$ cat src/rtl/posit_decoder_param.sv
// Multi-cycle parametrised posit decoder: serial regime scan, start/done/recieved handshake.
// Optional macro POSIT_DEC_SCALE_EN adds a registered combined scale output k*2^ES + exponent.
module posit_decoder_param #(
    parameter  int N  = 32,
    parameter  int ES = 3,
    localparam int KW = $clog2(N) + 1,
    localparam int EW = (ES > 0) ? ES : 1
) (
    input  logic                 clk,
    input  logic                 rst,
    input  logic [N-1:0]         posit_num,
    input  logic                 start,
    input  logic                 recieved,
    output logic                 busy,
    output logic                 done,
    output logic                 sign,
    output logic                 ZERO,
    output logic                 NAR,
    output logic signed [KW-1:0] k,
    output logic [EW-1:0]        exp_value,
    output logic [N-1:0]         mantissa
`ifdef POSIT_DEC_SCALE_EN
    ,
    output logic signed [KW+ES:0] scale
`endif
);

    localparam logic [2:0] S_IDLE   = 3'd0;
    localparam logic [2:0] S_CONV   = 3'd1;
    localparam logic [2:0] S_REGIME = 3'd2;
    localparam logic [2:0] S_FIELDS = 3'd3;
    localparam logic [2:0] S_DONE   = 3'd4;

    localparam logic [N-1:0] NAR_PAT = {1'b1, {(N-1){1'b0}}};

    logic [2:0]           state_q, state_d;
    logic [N-1:0]         work_q, work_d;
    logic [KW-1:0]        m_q, m_d;
    logic                 r_q, r_d;
    logic                 busy_q, busy_d;
    logic                 done_q, done_d;
    logic                 sign_q, sign_d;
    logic                 zero_q, zero_d;
    logic                 nar_q, nar_d;
    logic signed [KW-1:0] k_q, k_d;
    logic [EW-1:0]        exp_q, exp_d;
    logic [N-1:0]         mant_q, mant_d;

    logic [N-1:0]         absOp;
    logic [N-1:0]         shiftedOp;
    logic [N-1:0]         fracAligned;
    logic [EW-1:0]        expField;
    logic signed [KW-1:0] kCalc;

    assign absOp       = work_q[N-1] ? (~work_q + N'(1)) : work_q;
    assign shiftedOp   = absOp << 1;
    // After the regime is consumed, the fraction sits ES bits below the top; one more
    // right shift leaves the MSB free for the hidden bit.
    assign fracAligned = (work_q << ES) >> 1;
    assign kCalc       = r_q ? (m_q - KW'(1)) : (KW'(0) - m_q);

    generate
        if (ES > 0) begin : gExp
            assign expField = work_q[N-1 -: EW];
        end else begin : gNoExp
            assign expField = '0;
        end
    endgenerate

`ifdef POSIT_DEC_SCALE_EN
    logic signed [KW+ES:0] scale_q, scale_d;
    logic signed [KW+ES:0] scaleCalc;

    assign scaleCalc = ((KW+ES+1)'(kCalc) <<< ES) + $signed((KW+ES+1)'(expField));
`endif

    always_comb begin
        state_d = state_q;
        work_d  = work_q;
        m_d     = m_q;
        r_d     = r_q;
        busy_d  = busy_q;
        done_d  = done_q;
        sign_d  = sign_q;
        zero_d  = zero_q;
        nar_d   = nar_q;
        k_d     = k_q;
        exp_d   = exp_q;
        mant_d  = mant_q;
`ifdef POSIT_DEC_SCALE_EN
        scale_d = scale_q;
`endif
        case (state_q)
            S_IDLE: begin
                if (start) begin
                    work_d  = posit_num;
                    busy_d  = 1'b1;
                    done_d  = 1'b0;
                    zero_d  = 1'b0;
                    nar_d   = 1'b0;
                    state_d = S_CONV;
                end
            end
            S_CONV: begin
                if ((work_q == '0) || (work_q == NAR_PAT)) begin
                    zero_d  = (work_q == '0);
                    nar_d   = (work_q == NAR_PAT);
                    sign_d  = work_q[N-1];
                    k_d     = '0;
                    exp_d   = '0;
                    mant_d  = '0;
`ifdef POSIT_DEC_SCALE_EN
                    scale_d = '0;
`endif
                    done_d  = 1'b1;
                    state_d = S_DONE;
                end else begin
                    sign_d  = work_q[N-1];
                    work_d  = shiftedOp;
                    r_d     = shiftedOp[N-1];
                    m_d     = '0;
                    state_d = S_REGIME;
                end
            end
            S_REGIME: begin
                // A matching bit extends the run; the first opposite bit is consumed as terminator.
                work_d = work_q << 1;
                if (work_q[N-1] == r_q) begin
                    m_d = m_q + KW'(1);
                    if (m_q == KW'(N-2)) begin
                        state_d = S_FIELDS;
                    end
                end else begin
                    state_d = S_FIELDS;
                end
            end
            S_FIELDS: begin
                k_d     = kCalc;
                exp_d   = expField;
                mant_d  = fracAligned | NAR_PAT;
`ifdef POSIT_DEC_SCALE_EN
                scale_d = scaleCalc;
`endif
                done_d  = 1'b1;
                state_d = S_DONE;
            end
            S_DONE: begin
                if (recieved) begin
                    done_d  = 1'b0;
                    busy_d  = 1'b0;
                    state_d = S_IDLE;
                end
            end
            default: begin
                state_d = S_IDLE;
            end
        endcase
    end

    always_ff @(posedge clk) begin
        if (rst) begin
            state_q <= S_IDLE;
            work_q  <= '0;
            m_q     <= '0;
            r_q     <= 1'b0;
            busy_q  <= 1'b0;
            done_q  <= 1'b0;
            sign_q  <= 1'b0;
            zero_q  <= 1'b0;
            nar_q   <= 1'b0;
            k_q     <= '0;
            exp_q   <= '0;
            mant_q  <= '0;
`ifdef POSIT_DEC_SCALE_EN
            scale_q <= '0;
`endif
        end else begin
            state_q <= state_d;
            work_q  <= work_d;
            m_q     <= m_d;
            r_q     <= r_d;
            busy_q  <= busy_d;
            done_q  <= done_d;
            sign_q  <= sign_d;
            zero_q  <= zero_d;
            nar_q   <= nar_d;
            k_q     <= k_d;
            exp_q   <= exp_d;
            mant_q  <= mant_d;
`ifdef POSIT_DEC_SCALE_EN
            scale_q <= scale_d;
`endif
        end
    end

    assign busy      = busy_q;
    assign done      = done_q;
    assign sign      = sign_q;
    assign ZERO      = zero_q;
    assign NAR       = nar_q;
    assign k         = k_q;
    assign exp_value = exp_q;
    assign mantissa  = mant_q;
`ifdef POSIT_DEC_SCALE_EN
    assign scale     = scale_q;
`endif

endmodule
$ cat config.mk
export PLATFORM = asap7
export DESIGN_NAME = posit_decoder_param
export DESIGN_NICKNAME = d
export VERILOG_FILES = /design/src/rtl/posit_decoder_param.sv
export SDC_FILE = /design/constraint.sdc
export NUM_CORES = 1
export LEC_CHECK = 0
export BUFFER_PORTS_ARGS = -buffer_cell BUFx2_ASAP7_75t_R
export CORE_UTILIZATION = 50
export CORNER = BC
export DETAILED_ROUTE_END_ITERATION = 6
export PLACE_DENSITY = 0.82
export SYNTH_ARGS = -nofsm -noshare
export SYNTH_HDL_FRONTEND = slang
export SYNTH_SLANG_ARGS = --single-unit
$ cat constraint.sdc
# times in ps, capacitances in fF
create_clock -name clk -period 250 [get_ports clk]
set_input_delay 12.5 -clock clk [delete_from_list [all_inputs] [get_ports clk]]
set_output_delay 12.5 -clock clk [all_outputs]
set_load 2 [all_outputs]
$ cat asap7_excerpts/config.mk
# From asap7/config.mk (excerpt)
# A value set with ?= is a default, which the design's own settings replace.
export DONT_USE_CELLS          = *x1p*_ASAP7* *xp*_ASAP7*
export DONT_USE_CELLS          += SDF* ICG*
export PLACE_DENSITY ?= 0.60
export MIN_ROUTING_LAYER       ?= M2
export MIN_CLK_ROUTING_LAYER   ?= M4
export MAX_ROUTING_LAYER       ?= M7
$ cat asap7_excerpts/tech.lef
# From asap7/lef/asap7_tech_1x_201209.lef (excerpt)
LAYER M1
  TYPE ROUTING ;
  DIRECTION VERTICAL ;
  PITCH 0.036 ;
  WIDTH 0.018 ;
END M1
LAYER M2
  TYPE ROUTING ;
  DIRECTION HORIZONTAL ;
  WIDTH 0.018 ;
  PITCH 0.045 0.036 ;
END M2
LAYER M3
  TYPE ROUTING ;
  DIRECTION VERTICAL ;
  PITCH 0.036 ;
  WIDTH 0.018 ;
END M3
LAYER M4
  TYPE ROUTING ;
  DIRECTION HORIZONTAL ;
  PITCH 0.048 ;
  WIDTH 0.024 ;
END M4
LAYER M5
  TYPE ROUTING ;
  DIRECTION VERTICAL ;
  PITCH 0.048 ;
  WIDTH 0.024 ;
END M5
LAYER M6
  TYPE ROUTING ;
  DIRECTION HORIZONTAL ;
  PITCH 0.064 ;
  WIDTH 0.032 ;
END M6
LAYER M7
  TYPE ROUTING ;
  DIRECTION VERTICAL ;
  PITCH 0.064 ;
  WIDTH 0.032 ;
  TYPE ROUTING ;
  DIRECTION VERTICAL ;
END M7
# From asap7/lef/asap7sc7p5t_28_R_1x_220121a.lef (excerpt)
SITE asap7sc7p5t
  CLASS CORE ;
  SIZE 0.054 BY 0.270 ;
END asap7sc7p5t
$ cat asap7_excerpts/setRC.tcl
# From asap7/setRC.tcl (excerpt)
# Resistance in kohm and capacitance in fF, per um of wire. Final timing uses extracted values instead.
set_layer_rc -layer M2 -resistance 4.62311E-02 -capacitance 1.84542E-01
set_layer_rc -layer M3 -resistance 3.63251E-02 -capacitance 1.53955E-01
set_layer_rc -layer M4 -resistance 2.03083E-02 -capacitance 1.89434E-01
set_layer_rc -layer M5 -resistance 1.93005E-02 -capacitance 1.71593E-01
set_layer_rc -layer M6 -resistance 1.18619E-02 -capacitance 1.76146E-01
set_layer_rc -layer M7 -resistance 1.25311E-02 -capacitance 1.47030E-01
set_wire_rc -signal -resistance 3.23151E-02 -capacitance 1.73323E-01
set_wire_rc -clock -resistance 5.13971E-02 -capacitance 1.44549E-01
$ cat asap7_excerpts/cells.lib
/* An excerpt, not the whole library; the values are those that the flow read. Cells: for some kinds
   of gate, the type with the most instances after synthesis (run 1). It also covers part of the
   worst setup path after layout (run 1). Delay tables are given for some arcs of that path, cut to
   the rows and columns near its slews and loads. Where several tables fit an arc's edges, the
   slowest sets its delay; tables that set no delay on this path are left out. Units and nominal
   conditions, the same in each file, are given once. Everything else is left out. */
/* asap7/lib/NLDM/asap7sc7p5t_AO_RVT_FF_nldm_211120.lib.gz */
library (asap7sc7p5t_AO_RVT_FF_nldm_211120) {
  delay_model : table_lookup;
  capacitive_load_unit (1,ff);
  leakage_power_unit : "1pW";
  time_unit : "1ps";
  voltage_unit : "1V";
  nom_temperature : 0;
  nom_voltage : 0.77;
  operating_conditions (PVT_0P77V_0C) {
    process : 1;
    temperature : 0;
    voltage : 0.77;
  }
  lu_table_template (delay_template_7x7_x1) {
    variable_1 : input_net_transition;
    variable_2 : total_output_net_capacitance;
  }
  cell (AOI211x1_ASAP7_75t_R) {
    area : 0.17496;
    pin (Y) {
      direction : output;
      function : "(!A1 * !B * !C) + (!A2 * !B * !C)";
      max_capacitance : 46.08;
      timing () {
        related_pin : "B";
        timing_sense : negative_unate;
        timing_type : combinational;
        when : "(!A1 * A2 * !C)";
        cell_rise (delay_template_7x7_x1) {
          index_1 ("10, 20");
          index_2 ("0.72, 1.44");
          values ( \
            "10.4852, 13.2972", \
            "12.3582, 15.5187" \
          );
        }
      }
    }
    pin (A1) {
      direction : input;
      capacitance : 0.91577;
      rise_capacitance : 0.9071;
      fall_capacitance : 0.91577;
    }
    pin (A2) {
      direction : input;
      capacitance : 0.997;
      rise_capacitance : 0.981187;
      fall_capacitance : 0.997;
    }
    pin (B) {
      direction : input;
      capacitance : 0.975073;
      rise_capacitance : 0.958762;
      fall_capacitance : 0.975073;
    }
    pin (C) {
      direction : input;
      capacitance : 1.05968;
      rise_capacitance : 1.05968;
      fall_capacitance : 1.05803;
    }
  }
}
/* asap7/lib/NLDM/asap7sc7p5t_INVBUF_RVT_FF_nldm_220122.lib.gz */
library (asap7sc7p5t_INVBUF_RVT_FF_nldm_211120) {
  lu_table_template (delay_template_7x7_x1) {
    variable_1 : input_net_transition;
    variable_2 : total_output_net_capacitance;
  }
  cell (BUFx2_ASAP7_75t_R) {
    area : 0.0729;
    leakage_power () {
      value : 86.9786;
    }
    pin (Y) {
      direction : output;
      function : "A";
      max_capacitance : 92.16;
      timing () {
        related_pin : "A";
        timing_sense : positive_unate;
        timing_type : combinational;
        cell_rise (delay_template_7x7_x1) {
          index_1 ("20, 40");
          index_2 ("1.44, 2.88");
          values ( \
            "17.1077, 19.4002", \
            "20.8177, 23.184" \
          );
        }
      }
    }
    pin (A) {
      direction : input;
      capacitance : 0.577042;
      rise_capacitance : 0.577042;
      fall_capacitance : 0.576706;
    }
  }
  cell (INVx1_ASAP7_75t_R) {
    area : 0.04374;
    leakage_power () {
      value : 32.6162;
    }
    pin (Y) {
      direction : output;
      function : "!A";
      max_capacitance : 46.08;
    }
    pin (A) {
      direction : input;
      capacitance : 0.683716;
      rise_capacitance : 0.683678;
      fall_capacitance : 0.683716;
    }
  }
}
/* asap7/lib/NLDM/asap7sc7p5t_OA_RVT_FF_nldm_211120.lib.gz */
library (asap7sc7p5t_OA_RVT_FF_nldm_211120) {
  lu_table_template (delay_template_7x7_x1) {
    variable_1 : input_net_transition;
    variable_2 : total_output_net_capacitance;
  }
  cell (OA21x2_ASAP7_75t_R) {
    area : 0.10206;
    pin (Y) {
      direction : output;
      function : "(A1 * B) + (A2 * B)";
      max_capacitance : 92.16;
      timing () {
        related_pin : "A1";
        timing_sense : positive_unate;
        timing_type : combinational;
        cell_fall (delay_template_7x7_x1) {
          index_1 ("10, 20, 40, 80");
          index_2 ("11.52, 23.04");
          values ( \
            "31.9028, 45.534", \
            "34.0033, 47.6281", \
            "37.8566, 51.5199", \
            "43.5237, 57.2979" \
          );
        }
      }
    }
    pin (A1) {
      direction : input;
      capacitance : 0.618357;
      rise_capacitance : 0.61012;
      fall_capacitance : 0.618357;
    }
    pin (A2) {
      direction : input;
      capacitance : 0.64849;
      rise_capacitance : 0.64849;
      fall_capacitance : 0.648421;
    }
    pin (B) {
      direction : input;
      capacitance : 0.636321;
      rise_capacitance : 0.636321;
      fall_capacitance : 0.629252;
    }
  }
}
/* asap7/lib/NLDM/asap7sc7p5t_SIMPLE_RVT_FF_nldm_211120.lib.gz */
library (asap7sc7p5t_SIMPLE_RVT_FF_nldm_250407) {
  lu_table_template (delay_template_7x7) {
    variable_1 : input_net_transition;
    variable_2 : total_output_net_capacitance;
  }
  cell (AND2x2_ASAP7_75t_R) {
    area : 0.08748;
    cell_leakage_power : 91.3895;
    leakage_power () {
      value : 91.3895;
    }
    pin (Y) {
      direction : output;
      function : "(A * B)";
      max_capacitance : 92.16;
    }
    pin (A) {
      direction : input;
      capacitance : 0.565527;
      rise_capacitance : 0.565527;
      fall_capacitance : 0.554236;
    }
    pin (B) {
      direction : input;
      capacitance : 0.577011;
      rise_capacitance : 0.576139;
      fall_capacitance : 0.577011;
    }
  }
  cell (AND4x1_ASAP7_75t_R) {
    area : 0.10206;
    pin (Y) {
      direction : output;
      function : "(A * B * C * D)";
      max_capacitance : 46.08;
      timing () {
        related_pin : "D";
        timing_sense : positive_unate;
        timing_type : combinational;
        cell_rise (delay_template_7x7) {
          index_1 ("10, 20, 40");
          index_2 ("5.76, 11.52, 23.04");
          values ( \
            "38.2563, 53.791, 84.1086", \
            "39.2961, 54.8279, 85.1505", \
            "40.9674, 56.5559, 86.8762" \
          );
        }
      }
    }
    pin (A) {
      direction : input;
      capacitance : 0.65759;
      rise_capacitance : 0.656388;
      fall_capacitance : 0.65759;
    }
    pin (B) {
      direction : input;
      capacitance : 0.613859;
      rise_capacitance : 0.613859;
      fall_capacitance : 0.603316;
    }
    pin (C) {
      direction : input;
      capacitance : 0.612111;
      rise_capacitance : 0.612111;
      fall_capacitance : 0.600632;
    }
    pin (D) {
      direction : input;
      capacitance : 0.630056;
      rise_capacitance : 0.630056;
      fall_capacitance : 0.617848;
    }
  }
  cell (NAND3x1_ASAP7_75t_R) {
    area : 0.16038;
    pin (Y) {
      direction : output;
      function : "(!A) + (!B) + (!C)";
      max_capacitance : 46.08;
      timing () {
        related_pin : "C";
        timing_sense : negative_unate;
        timing_type : combinational;
        cell_fall (delay_template_7x7) {
          index_1 ("40, 80, 160");
          index_2 ("0.72, 1.44");
          values ( \
            "9.70451, 11.632", \
            "10.3436, 12.8769", \
            "9.0384, 12.6333" \
          );
        }
      }
    }
    pin (A) {
      direction : input;
      capacitance : 1.42068;
      rise_capacitance : 1.41627;
      fall_capacitance : 1.42068;
    }
    pin (B) {
      direction : input;
      capacitance : 1.38196;
      rise_capacitance : 1.38196;
      fall_capacitance : 1.33708;
    }
    pin (C) {
      direction : input;
      capacitance : 1.33341;
      rise_capacitance : 1.33341;
      fall_capacitance : 1.28371;
    }
  }
  cell (OR4x2_ASAP7_75t_R) {
    area : 0.11664;
    pin (Y) {
      direction : output;
      function : "(A) + (B) + (C) + (D)";
      max_capacitance : 92.16;
      timing () {
        related_pin : "D";
        timing_sense : positive_unate;
        timing_type : combinational;
        cell_fall (delay_template_7x7) {
          index_1 ("10, 20, 40");
          index_2 ("5.76, 11.52");
          values ( \
            "40.9294, 49.5161", \
            "42.398, 50.9912", \
            "45.0362, 53.6431" \
          );
        }
      }
    }
    pin (A) {
      direction : input;
      capacitance : 0.656953;
      rise_capacitance : 0.656953;
      fall_capacitance : 0.655805;
    }
    pin (B) {
      direction : input;
      capacitance : 0.61397;
      rise_capacitance : 0.602273;
      fall_capacitance : 0.61397;
    }
    pin (C) {
      direction : input;
      capacitance : 0.611683;
      rise_capacitance : 0.599487;
      fall_capacitance : 0.611683;
    }
    pin (D) {
      direction : input;
      capacitance : 0.629715;
      rise_capacitance : 0.616013;
      fall_capacitance : 0.629715;
    }
  }
}
/* asap7/lib/NLDM/asap7sc7p5t_SEQ_RVT_FF_nldm_220123.lib */
library (asap7sc7p5t_SEQ_RVT_FF_nldm_220123) {
  lu_table_template (delay_template_7x7) {
    variable_1 : input_net_transition;
    variable_2 : total_output_net_capacitance;
  }
  cell (DFFHQNx1_ASAP7_75t_R) {
    area : 0.2916;
    leakage_power () {
      value : 150.698;
    }
    pin (QN) {
      direction : output;
      function : "IQN";
      max_capacitance : 46.08;
      timing () {
        related_pin : "CLK";
        timing_sense : non_unate;
        timing_type : rising_edge;
        cell_rise (delay_template_7x7) {
          index_1 ("10, 20, 40, 80");
          index_2 ("1.44, 2.88");
          values ( \
            "38.6193, 44.0722", \
            "41.225, 46.6707", \
            "44.9369, 50.3807", \
            "49.7606, 55.2055" \
          );
        }
      }
    }
    pin (CLK) {
      direction : input;
      capacitance : 0.52201;
      rise_capacitance : 0.517449;
      fall_capacitance : 0.52201;
    }
    pin (D) {
      direction : input;
      capacitance : 0.62135;
      rise_capacitance : 0.62135;
      fall_capacitance : 0.619256;
    }
    ff (IQN,IQNN) {
      clocked_on : "CLK";
      next_state : "!D";
    }
  }
}
# After elaboration in Yosys (flattened, before gate mapping)
# Cells that the tools add are included.
# word_totals
ff_bits,88
latch_bits,0
ram_bits,0
rom_bits,0
input_bits,36
out_inout_bits,46
memories,0
# op_classes
addsub,4
n_mul,0
n_div,0
order_cmp,0
eq_ne,13
shift,0
muxes,30
bitwise_logic,2
n_reduce_logical,17
# ops
operator,n
$mux 32,3
$pmux 32 s3,1
$pmux 32 s2,1
$eq 32x32->1 const B,1
$logic_not 32->1,1
$add 31x1->31 const B,1
$mux 31,1
$not 31->31,1
$mux 6,4
$pmux 6 s2,2
$mux 3,6
$pmux 3 s5,1
$reduce_and 3->1,5
$ne 2x2->1 const B,5
$reduce_bool 2->1,4
$add 6x1->6 const B,1
$eq 3x2->1 const B,2
$eq 6x5->1 const B,1
$mux 1,6
$pmux 1 s2,3
$pmux 3 s2,1
$sub 1x6->6 const A,1
$sub 6x1->6 const B,1
$pmux 1 s4,1
11 further kinds,12

# Longest topological paths before layout
# Gate-level depths: netlist (run 1).
# depth
word_depth,5
ltp_mapped,10

# Least setup slack after synthesis (run 1)
# No wires, ideal clock.
# synth_path
kind,reg2reg
startpoint,reg work_q[3]
endpoint,reg work_q[10]
t_arrival_ps,212.9
t_required_ps,234.8
path_slack_ps,21.9
path_stages_with_launch,10
n_path_buf,3
cell_sequence,DFFHQNx1 > BUFx6f > AND4x1 > BUFx3 > NAND3x1 > OR4x2 > OAI21x1 > BUFx3 > OR3x1 > OA211x2
# synth_between
elab_chain_cells,5
# synth_lines
item,line_no,rtl
start: declaration,37,"logic [N-1:0] work_q, work_d;"
start signal: assignment,179,work_q <= work_d;
$not 31->31,55,assign absOp = work_q[N-1] ? (~work_q + N'(1)) : work_q;
$add 31x1->31,55,
$mux 31,55,
$mux 32,105,if ((work_q == '0) || (work_q == NAR_PAT)) begin
$pmux 32 s3,93,case (state_q)
# Several ways; a longest one is shown, not always the timed one. The select of a mux whose other input is x is not followed.
# A chain may end at the register's enable or synchronous reset.

# Final worst setup path (run 1)
# layout_path
startpoint,reg work_q[15]
endpoint,reg work_q[28]
# The elaborated chain is that of the path after synthesis.

# Use of the excerpt's cells after synthesis (run 1)
# synth_cell_usage
cell_type,n,total_area_um2
DFFHQNx1,86,25.078
INVx1,82,3.587
BUFx2,47,3.426
AND2x2,46,4.024
OA21x2,37,3.776
AND4x1,22,2.245
AOI211x1,6,1.050
NAND3x1,5,0.802
OR4x2,1,0.117
types not in the excerpt (27),288,32.513
total,620,76.618

# Slew, load and delay along the final worst setup path (run 1)
# With extracted wires. A load is pins plus wire; the timer also models wire resistance, so a delay can differ from the table's value at that load.
# layout_launch
kind,reg2reg
launch_clock_arrival_ps,49.9
# layout_path_arcs
cell_type,arc,edges,wire_delay_in_ps,in_slew_ps,load_fF,arc_delay_ps
DFFHQNx1,CLK->QN,rise->rise,0.0,21.1,1.56,41.8
AND4x1,D->Y,rise->rise,0.1,18.0,6.07,39.3
NAND3x1,C->Y,rise->fall,1.3,43.1,0.86,10.1
OR4x2,D->Y,fall->fall,0.1,14.4,6.24,41.9
OA21x2,A1->Y,fall->fall,0.6,25.6,12.01,33.6
OA211x2,C->Y,fall->fall,3.8,39.2,1.08,38.0
AOI211x1,B->Y,fall->rise,0.1,10.3,0.80,10.8
BUFx2,A->Y,rise->rise,0.1,22.0,0.84,16.5
# layout_capture
t_arrival_ps,288.3
t_required_ps,291.4
path_slack_ps,3.1

==> flow_summary_export.csv, run 1 <==
group,metric,value,unit
final_layout,fillerInstances,765,
routing,drtAntennaViolNets,0,
floorplan,floorplan.die.height,14.4,um
floorplan,die_w,14.4,um
synthesis,synth.avg_cell_area,0.124,um2
pwr,p_per_area,32300,nW/um2
critical_path,worstSetupPathType,"reg -> reg",
clocking,tritoncts_clock_tree,"done",
sta,finalClockSkew,4.92,ps
synthesis,netlist.top_cell.by_area,"DFFHQNx1",
synthesis,synth_area_leaders,"DFFHQNx1, OAI22x1, AND2x2, OA21x2, INVx1",
synthesis,synth_warnings,1,
place,placement.io_buffers,79,
floorplan,floorplan.io_pins,82,
critical_path,setup.worst_path.start_class,"flip-flop",
synthesis,synth.top_cell.area_share,0.327,
routing,drcViolationCount,0,
final_layout,area.sequential,25.1,um2
final_layout,diodes,0,
global_routing,grt_overflow,0,
sta,setup_repair_after_global_routing_missed_its_margin,"false",
routing,routed_wirelength,1730,um
routing,dr.pass1.iters,4,
clocking,clock-root-buffer,"BUFx4",
sta,report.final.setup_viol,0,
final_layout,post_route_cells_drive_above_1_share,0.425,
critical_path,timing.critical_path.arrival,288,ps
clocking,worstSkewPairLatency,51,ps
synthesis,yosysSeqAreaShare,0.327,
clocking,cts_post_setup_buffers_inserted,0,
sta,setup_total_negative_slack,0,ps
routing,initialDrtViolationCount,125,
floorplan,fp.dieArea,207,um2
global_routing,grt_pass1_wl,2760,um
synthesis,synthCells,620,
sta,timing.final.hold_violations,0,
place,placed_cells,774,
sta,final_period_minus_worst_setup_slack,247,ps
clocking,clock_pin_slew_reported_for_the_worst_setup_and_hold_paths_after_clock_tree_synthesis,21,ps
place,dpl_cell_area,84.1,um2
status,result_of_the_run,"finished clean",
sta,drv_slew,0,
pwr,max-vdd-ir-drop,8.29,mV
sta,fmax,4050,MHz
sta,worst_pin_slew,103,ps
synthesis,netlist-cell-type-count,36,
critical_path,timing.critical_path.to_type,"flip-flop",
final_layout,multi_input_comb_area,42.3,um2
floorplan,coreArea,150,um2
final_layout,post-route-cell-area,87.6,um2
clocking,clock_sink_count,86,
final_layout,area_growth,14.4,%
clocking,ctsLongestPathBuffers,2,
place,dp_hpwl,1230,um
final_layout,nets,753,
final_layout,utilization,0.586,
routing,wire_per_inst,2.13,um
routing,route.vias.total,6159,
final_layout,final_cells,812,
global_routing,grt.total_usage,0.102,
floorplan,rows,45,
worst_hold_path,hold_crit_path_type,"in -> reg",
pwr,power_leakage,55.4,nW
place,gpl.final_weighted_congestion,0.597,
sta,timing.slew.headroom,0.678,
clocking,htree_levels,3,
critical_path,timing.critical_path.fanout_max,14,
sta,final.period_utilization,0.988,
routing,viasPerCell,7.58,
pwr,overall_power_of_the_completed_layout,0.00283,W
critical_path,cp.required,291,ps
synthesis,mappedNetlistArea,76.6,um2
global_routing,grt_pass1_vias,5686,
synthesis,yosys_register_bits,86,
global_routing,maximum_number_of_pins_on_one_net_before_global_route_repair,60,
job,maxCapViolCount,0,
floorplan,initial_utilization,0.512,
clocking,cts_made_buffers,9,
-- placed cells by master (no fill, tap or decap), types with 5 or more instances in the layout --
cell type  synthesis  final
OR2x2              5      5
BUFx2             47    103
OAI22x1           33     33
AOI211x1           6      6
XNOR2x2           16     16
NAND3x1            5      5
NAND2x1           26     26
INVx1             82     82
NOR2x1            14     14
OR3x1             32     32
AO32x1            22     22
AND3x1            21     21
AND4x1            22     21
BUFx4              1      9
AND2x2            46     46
AO21x1            23     23
AOI221x1           5      5
OA211x2           27     27
BUFx3             11     46
OAI21x1           12     12
AOI21x1           12     12
DFFHQNx1          86     86
BUFx6f             8      5
OA21x2            37     37
-- cell usage after synthesis --
master    instances
OA211x2          27
AO221x1           3
NAND2x1          26
NOR2x1           14
XNOR2x2          16
AOI21x1          12
AOI22x1           1
AO22x1            1
AOI221x1          5
AO31x2            2
OR4x1             3
OR3x1            32
OAI21x1          12
NAND3x1           5
OA21x2           37
AOI211x1          6
BUFx3            11
AND2x4            1
BUFx4             1
AND5x1            3
OR2x2             5
AND3x1           21
AND4x1           22
TIELOx1           1
OAI22x1          33
BUFx6f            8
AND3x4            1
OR5x1             2
INVx1            82
DFFHQNx1         86
AND2x2           46
XOR2x2            2
AO32x1           22
AO21x1           23
OR4x2             1
BUFx2            47
-- where the power goes --
part / internal (W) / total (W) / switching (W)
Sequential: 0.000709 / 0.000789 / 0.0000804
Clock: 0.000172 / 0.000353 / 0.000181
Combinational: 0.000760 / 0.00169 / 0.000927
Total: 0.00164 / 0.00283 / 0.00119
-- worst max-delay path: stages (launching register included) --
cell and delay [ps]:
DFFHQNx1 42, AND4x1 39, NAND3x1 10, OR4x2 42, OA21x2 34, OA211x2 38
AOI211x1 11, BUFx2 17
-- final cells by class --
type / count / area share
timing repair buffer: 152 / 0.138
clock buffer: 15 / 0.0201
inverter: 82 / 0.0409
sequential: 86 / 0.286
tap: 90 / 0.0300
clock inverter: 1 / 0.00116
multi-input combinational: 384 / 0.482
tie: 2 / 0.000998
-- state kept, by name, summed over array words and instances (netlist names) --
register / cells
r_q: 1
m_q: 6
k: 6
exp_value: 3
NAR: 1
busy: 1
mantissa: 30
sign: 1
done: 1
state_q: 3
work_q: 32
ZERO: 1
-- kinds of logic after synthesis --
logic type | Yosys count | synth area share
compound gates | 184 | 0.292
buf+inv | 149 | 0.121
flops | 86 | 0.327
other cells | 1 | 0.000571
xor+xnor | 18 | 0.0377
simple gates | 182 | 0.222
-- repair_timing --
item / CTS / global route
hold endpoints to repair: 23 / 2
endpoints found under the setup margin: 0 / 1
hold buffers: 20 / 2
gates resized for setup: 0 / 1
-- layer usage --
metal	global-route usage	wire length, um	share of wire	vias to the layer above
M5	0.0288	50	0.029	0
M6	0	0	0	0
M3	0.197	810	0.47	503
M7	0	0	0	-
M1	-	-	-	2345
M2	0.238	634	0.37	3247
M4	0.0326	233	0.13	64
-- worst paths after layout --
check        slack (ps)  cells past startpoint                         to                      start
min                   3                      4    work_q[11]$_SDFFE_PP0P_              posit_num[11]
max                   3                      7    work_q[28]$_SDFFE_PP0P_    work_q[15]$_SDFFE_PP0P_
max reg2reg           3                      7    work_q[28]$_SDFFE_PP0P_    work_q[15]$_SDFFE_PP0P_
min reg2reg          43                      2  mantissa[31]$_SDFFE_PP0P_  mantissa[31]$_SDFFE_PP0P_
-- stage by stage --
| stage | hold slack [ps] | setup slack [ps] |
|---|---|---|
| after global placement | 35.1 | 21.0 |
| after CTS | 1.22 | 5.92 |
| after global routing | 0.173 | 1.38 |
| after detailed placement | 35.8 | 15.1 |
| after floorplan | 17.3 | 21.9 |
| final | 3.23 | 3.08 |
No activity file was read; power rests on OpenSTA's default activity.
==> run 2, diff against run 1 <==
- clock period: 250 -> 310 ps (I/O delays scaled with it)
==> flow_summary_export.csv, run 2 (synthesis gave the netlist of run 1 again) <==
group,metric,value,unit
worst_hold_path,hold_crit_path_type,"in -> reg",
routing,drtAntennaViolNets,0,
final_layout,diodes,0,
global_routing,maximum_number_of_pins_on_one_net_before_global_route_repair,42,
floorplan,floorplan.die.height,14.4,um
routing,dr_wl_m3,798,um
global_routing,grt.total_usage,0.0993,
final_layout,post-route-cell-area,85.0,um2
global_routing,grt_pass1_wl,2690,um
critical_path,slowest_stage,"DFFHQNx1",
routing,route.vias.total,5955,
clocking,clock_sink_count,86,
critical_path,max_stage_delay,50,ps
routing,drcViolationCount,0,
clocking,tritoncts_clock_tree,"done",
status,result_of_the_run,"finished clean",
final_layout,utilization,0.568,
critical_path,setup.worst_path.start_class,"flip-flop",
worst_hold_path,holdCritStartpoint,"posit_num[17]",
clocking,clock-root-buffer,"BUFx4",
final_layout,post_route_cells_drive_above_1_share,0.394,
worst_hold_path,hold_path_depth,3,
sta,setup_repair_after_global_routing_missed_its_margin,"false",
floorplan,die_w,14.4,um
pwr,power_leakage,52.3,nW
place,gpl.final_weighted_congestion,0.585,
global_routing,grt_pass1_vias,5578,
critical_path,worst_r2r_path_depth,7,
routing,viasPerCell,7.66,
clocking,clock_pin_slew_reported_for_the_worst_setup_and_hold_paths_after_clock_tree_synthesis,19,ps
floorplan,coreArea,150,um2
routing,initialDrtViolationCount,149,
critical_path,timing.critical_path.arrival,319,ps
sta,timing.slew.headroom,0.519,
sta,worst_pin_slew,154,ps
final_layout,register_bank_with_the_most_flops,"work_q",
global_routing,grt_overflow,0,
critical_path,worstSetupPathType,"reg -> reg",
floorplan,floorplan.io_pins,82,
place,placed_cells,743,
critical_path,regToRegStartpoint,"work_q[4]$_SDFFE_PP0P_",
place,dpl_cell_area,81.4,um2
floorplan,fp.dieArea,207,um2
place,dp_hpwl,1180,um
final_layout,nets,718,
clocking,htree_levels,3,
critical_path,cp.required,352,ps
sta,timing.final.hold_violations,0,
critical_path,timing.critical_path.to_type,"flip-flop",
sta,drv_slew,0,
floorplan,rows,45,
sta,fmax,3620,MHz
routing,wire_per_inst,2.17,um
floorplan,initial_utilization,0.512,
final_layout,layout_commonest_cell,"BUFx2",
clocking,cts_made_buffers,9,
critical_path,reg2reg_setup_slack,34,ps
job,maxCapViolCount,0,
sta,report.final.setup_viol,0,
final_layout,mostFrequentLayoutCells,"BUFx2, DFFHQNx1, INVx1",
sta,final.period_utilization,0.892,
critical_path,regToRegEndpoint,"work_q[1]$_SDFFE_PP0P_",
final_layout,largest_register_ffs,32,
routing,routed_wirelength,1680,um
sta,finalClockSkew,3.38,ps
critical_path,timing.critical_path.fanout_max,23,
place,placement.io_buffers,79,
critical_path,path_cells,"AND4x1 -> NAND3x1 -> OR4x2 -> OA21x2 -> OA211x2 -> AOI211x1 -> BUFx2",
sta,setup_total_negative_slack,0,ps
clocking,worstSkewPairLatency,49,ps
sta,final_period_minus_worst_setup_slack,276,ps
pwr,max-vdd-ir-drop,7.14,mV
clocking,ctsLongestPathBuffers,2,
final_layout,final_cells,777,
final_layout,area_growth,10.9,%
worst_hold_path,worst_hold_path.endpoint,"work_q[17]$_SDFFE_PP0P_",
pwr,p_per_area,26200,nW/um2
routing,m4WireLength,222,um
routing,dr.pass1.iters,4,
clocking,cts_resized,0,
final_layout,fillerInstances,757,
routing,m2_length,615,um
run 2: metrics by stage:
step / total power (W) / hold WS, ps / setup slack [ps]
2_1_floorplan: 0.00182 / 20.3 / 81.9
3_5_place_dp: 0.00189 / 38.6 / 48.4
4_1_cts: 0.00221 / 2.37 / 39.8
6_report: 0.00223 / 3.51 / 33.6
3_3_place_gp: 0.00188 / 38.2 / 54.2
5_1_grt: 0.00229 / 1.66 / 26.9
run 2: final cells by class:
cell class	instances	area [um2]	area share
tie	2	0.0875	0.00103
clock buffer	16	2.25	0.0264
multi-input combinational	384	42.3	0.497
sequential	86	25.1	0.295
tap	90	2.62	0.0309
inverter	82	3.59	0.0422
timing repair buffer	117	9.11	0.107
run 2: worst max-delay path by stage:
stage / depth (start not counted) / start / endpoint / slack [ps]
after floorplan: 9 / work_q[3]$_SDFFE_PP0P_ / work_q[10]$_SDFFE_PP0P_ / 82
after global placement: 7 / work_q[14]$_SDFFE_PP0P_ / work_q[27]$_SDFFE_PP0P_ / 54
after detailed placement: 7 / work_q[0]$_SDFFE_PP0P_ / work_q[27]$_SDFFE_PP0P_ / 48
after CTS: 7 / work_q[4]$_SDFFE_PP0P_ / work_q[1]$_SDFFE_PP0P_ / 40
after global routing: 7 / work_q[4]$_SDFFE_PP0P_ / work_q[1]$_SDFFE_PP0P_ / 27
final: 7 / work_q[4]$_SDFFE_PP0P_ / work_q[1]$_SDFFE_PP0P_ / 34
run 2: repair_timing:
action / 4_1_cts / 5_1_grt
hold buffers: 18 / 0
endpoints found under the hold margin: 18 / 0
setup buffers: 0 / 0
run 2: metal layers:
| metal | share of wire | GRT usage |
|---|---|---|
| M7 | 0 | 0 |
| M6 | 0 | 0 |
| M4 | 0.13 | 0.0352 |
| M5 | 0.028 | 0.0251 |
| M3 | 0.47 | 0.195 |
| M2 | 0.37 | 0.229 |
run 2: critical path, delay by kind of cell (launching register included):
family                 cells  cell delay [ps]
AND/OR/NAND/NOR            3               99
AO/OA/AOI/OAI              3               97
flip-flops                 1               50
buffers and inverters      1               17
run 2: power by group:
group / internal [W] / total [W] / switching (W)
Combinational: 0.000542 / 0.00119 / 0.000652
Sequential: 0.000572 / 0.000706 / 0.000134
Clock: 0.000182 / 0.000326 / 0.000143
==> run 3, diff against run 2 <==
- MAX_ROUTING_LAYER: default -> M5
==> flow_summary_export.csv, run 3 (synthesis gave the netlist of run 1 again) <==
group,metric,value,unit
clocking,worstSkewPairLatency,49,ps
sta,setup_total_negative_slack,0,ps
clocking,cts_made_buffers,9,
sta,worst_pin_slew,88.8,ps
critical_path,worst_r2r_path_depth,6,
clocking,clock_sink_count,86,
job,maxCapViolCount,0,
final_layout,nets,719,
critical_path,cp_num_buf_inv,0,
routing,wire_per_inst,2.20,um
critical_path,timing.critical_path.fanout_max,23,
critical_path,slowest_stage,"DFFHQNx1",
floorplan,fp.dieArea,207,um2
sta,final.period_utilization,0.852,
sta,timing.final.hold_violations,0,
global_routing,maximum_number_of_pins_on_one_net_before_global_route_repair,42,
sta,finalClockSkew,3.56,ps
routing,drcViolationCount,0,
worst_hold_path,hold_path_depth,4,
clocking,ctsLongestPathBuffers,2,
sta,drv_slew,0,
global_routing,grt_pass1_vias,5473,
critical_path,cp.required,346,ps
critical_path,timing.critical_path.to_type,"flip-flop",
critical_path,worstSetupPathType,"reg -> reg",
routing,viasPerCell,7.67,
sta,final_period_minus_worst_setup_slack,264,ps
floorplan,die_w,14.4,um
floorplan,coreArea,150,um2
final_layout,fillerInstances,782,
sta,timing.slew.headroom,0.723,
global_routing,grt_pass1_wl,2700,um
final_layout,register_bank_with_the_most_flops,"work_q",
critical_path,timing.critical_path.arrival,300,ps
routing,route.vias.total,5971,
final_layout,layout_commonest_cell,"BUFx2",
critical_path,path_cells,"AND4x1 -> NAND3x1 -> OR4x2 -> OA21x2 -> OA211x2 -> AOI211x1",
sta,fmax,3780,MHz
critical_path,max_stage_delay,51,ps
clocking,htree_levels,3,
clocking,cts_post_setup_buffers_inserted,0,
sta,report.final.setup_viol,0,
worst_hold_path,hold_crit_path_type,"in -> reg",
clocking,tritoncts_clock_tree,"done",
floorplan,floorplan.io_pins,82,
place,gpl.final_weighted_congestion,0.619,
final_layout,area_growth,10.9,%
routing,initialDrtViolationCount,180,
place,placement.io_buffers,79,
global_routing,grt_overflow,0,
critical_path,path_depth,6,
global_routing,grt.total_usage,0.131,
sta,fin_worst_hold_slack,4.27,ps
critical_path,cp_top_family,"simple AND/OR/NAND/NOR gates",
final_layout,diodes,0,
final_layout,utilization,0.568,
clocking,clock_pin_slew_reported_for_the_worst_setup_and_hold_paths_after_clock_tree_synthesis,20,ps
pwr,max-vdd-ir-drop,6.80,mV
final_layout,post_route_cells_drive_above_1_share,0.395,
floorplan,rows,45,
critical_path,setup.worst_path.start_class,"flip-flop",
floorplan,initial_utilization,0.512,
final_layout,largest_register_ffs,32,
final_layout,mostFrequentLayoutCells,"BUFx2, DFFHQNx1, INVx1",
sta,setup_repair_after_global_routing_missed_its_margin,"false",
place,dp_hpwl,1190,um
routing,drtAntennaViolNets,0,
routing,routed_wirelength,1710,um
clocking,clock-root-buffer,"BUFx4",
pwr,p_per_area,26100,nW/um2
status,result_of_the_run,"finished clean",
pwr,power_leakage,52.3,nW
routing,dr.pass1.iters,4,
floorplan,floorplan.die.height,14.4,um
==> run 3: worst reg2reg max path, delay by kind of cell (launching register included) <==
| family | cells | stage delay, ps |
|---|---|---|
| flops | 1 | 51 |
| simple gates | 3 | 100 |
| compound gates | 3 | 100 |
==> run 3: per-layer routing <==
layer  wire [um]  part of all wire  track usage  up-vias
M7             0                 0            -        -
M6             0                 0            -        0
M5            36             0.021       0.0201        0
M4           220              0.13       0.0349       47
M3           828              0.48        0.202      502
M2           624              0.37        0.231     3145
M1             -                 -            -     2277
==> run 3: power breakdown <==
group	switching (W)	internal, W	total [W]
Combinational	0.000658	0.000542	0.00120
Clock	0.000143	0.000169	0.000312
Sequential	0.000132	0.000572	0.000704
Total	0.000932	0.00128	0.00222
==> run 3: cell type report <==
cell class,instances,area [um2],share of cell area
Clock buffer,15,2.04,0.0240
Clock inverter,1,0.0729,0.000858
Inverter,82,3.59,0.0422
Multi-Input combinational cell,384,42.3,0.497
Sequential cell,86,25.1,0.295
Tap cell,90,2.62,0.0309
Tie cell,2,0.0875,0.00103
Timing Repair Buffer,118,9.20,0.108
==> run 3: final timing paths <==
| path | start | end | slack [ps] |
|---|---|---|---|
| max | work_q[4]$_SDFFE_PP0P_ | work_q[1]$_SDFFE_PP0P_ | 46 |
| min | posit_num[7] | work_q[7]$_SDFFE_PP0P_ | 4 |
| max reg2reg | work_q[4]$_SDFFE_PP0P_ | work_q[1]$_SDFFE_PP0P_ | 46 |
| min reg2reg | k[3]$_SDFFE_PP0P_ | k[3]$_SDFFE_PP0P_ | 44 |
==> run 3: stage by stage <==
step           total power, W  setup WS, ps  std cells  area, um2
6_report              0.00222          45.8        778       84.9
5_1_grt               0.00228          41.4        778       84.9
4_1_cts               0.00220          51.0        776       84.8
3_5_place_dp          0.00189          50.6        744       81.5
3_3_place_gp          0.00188          54.0        744       81.5
2_1_floorplan         0.00182          81.9        621       76.7
==> run 3: repair_timing <==
| action | CTS | global route |
|---|---|---|
| hold buffers | 16 | 2 |
| endpoints found under the hold margin | 18 | 2 |
| gates resized for setup | 0 | 0 |
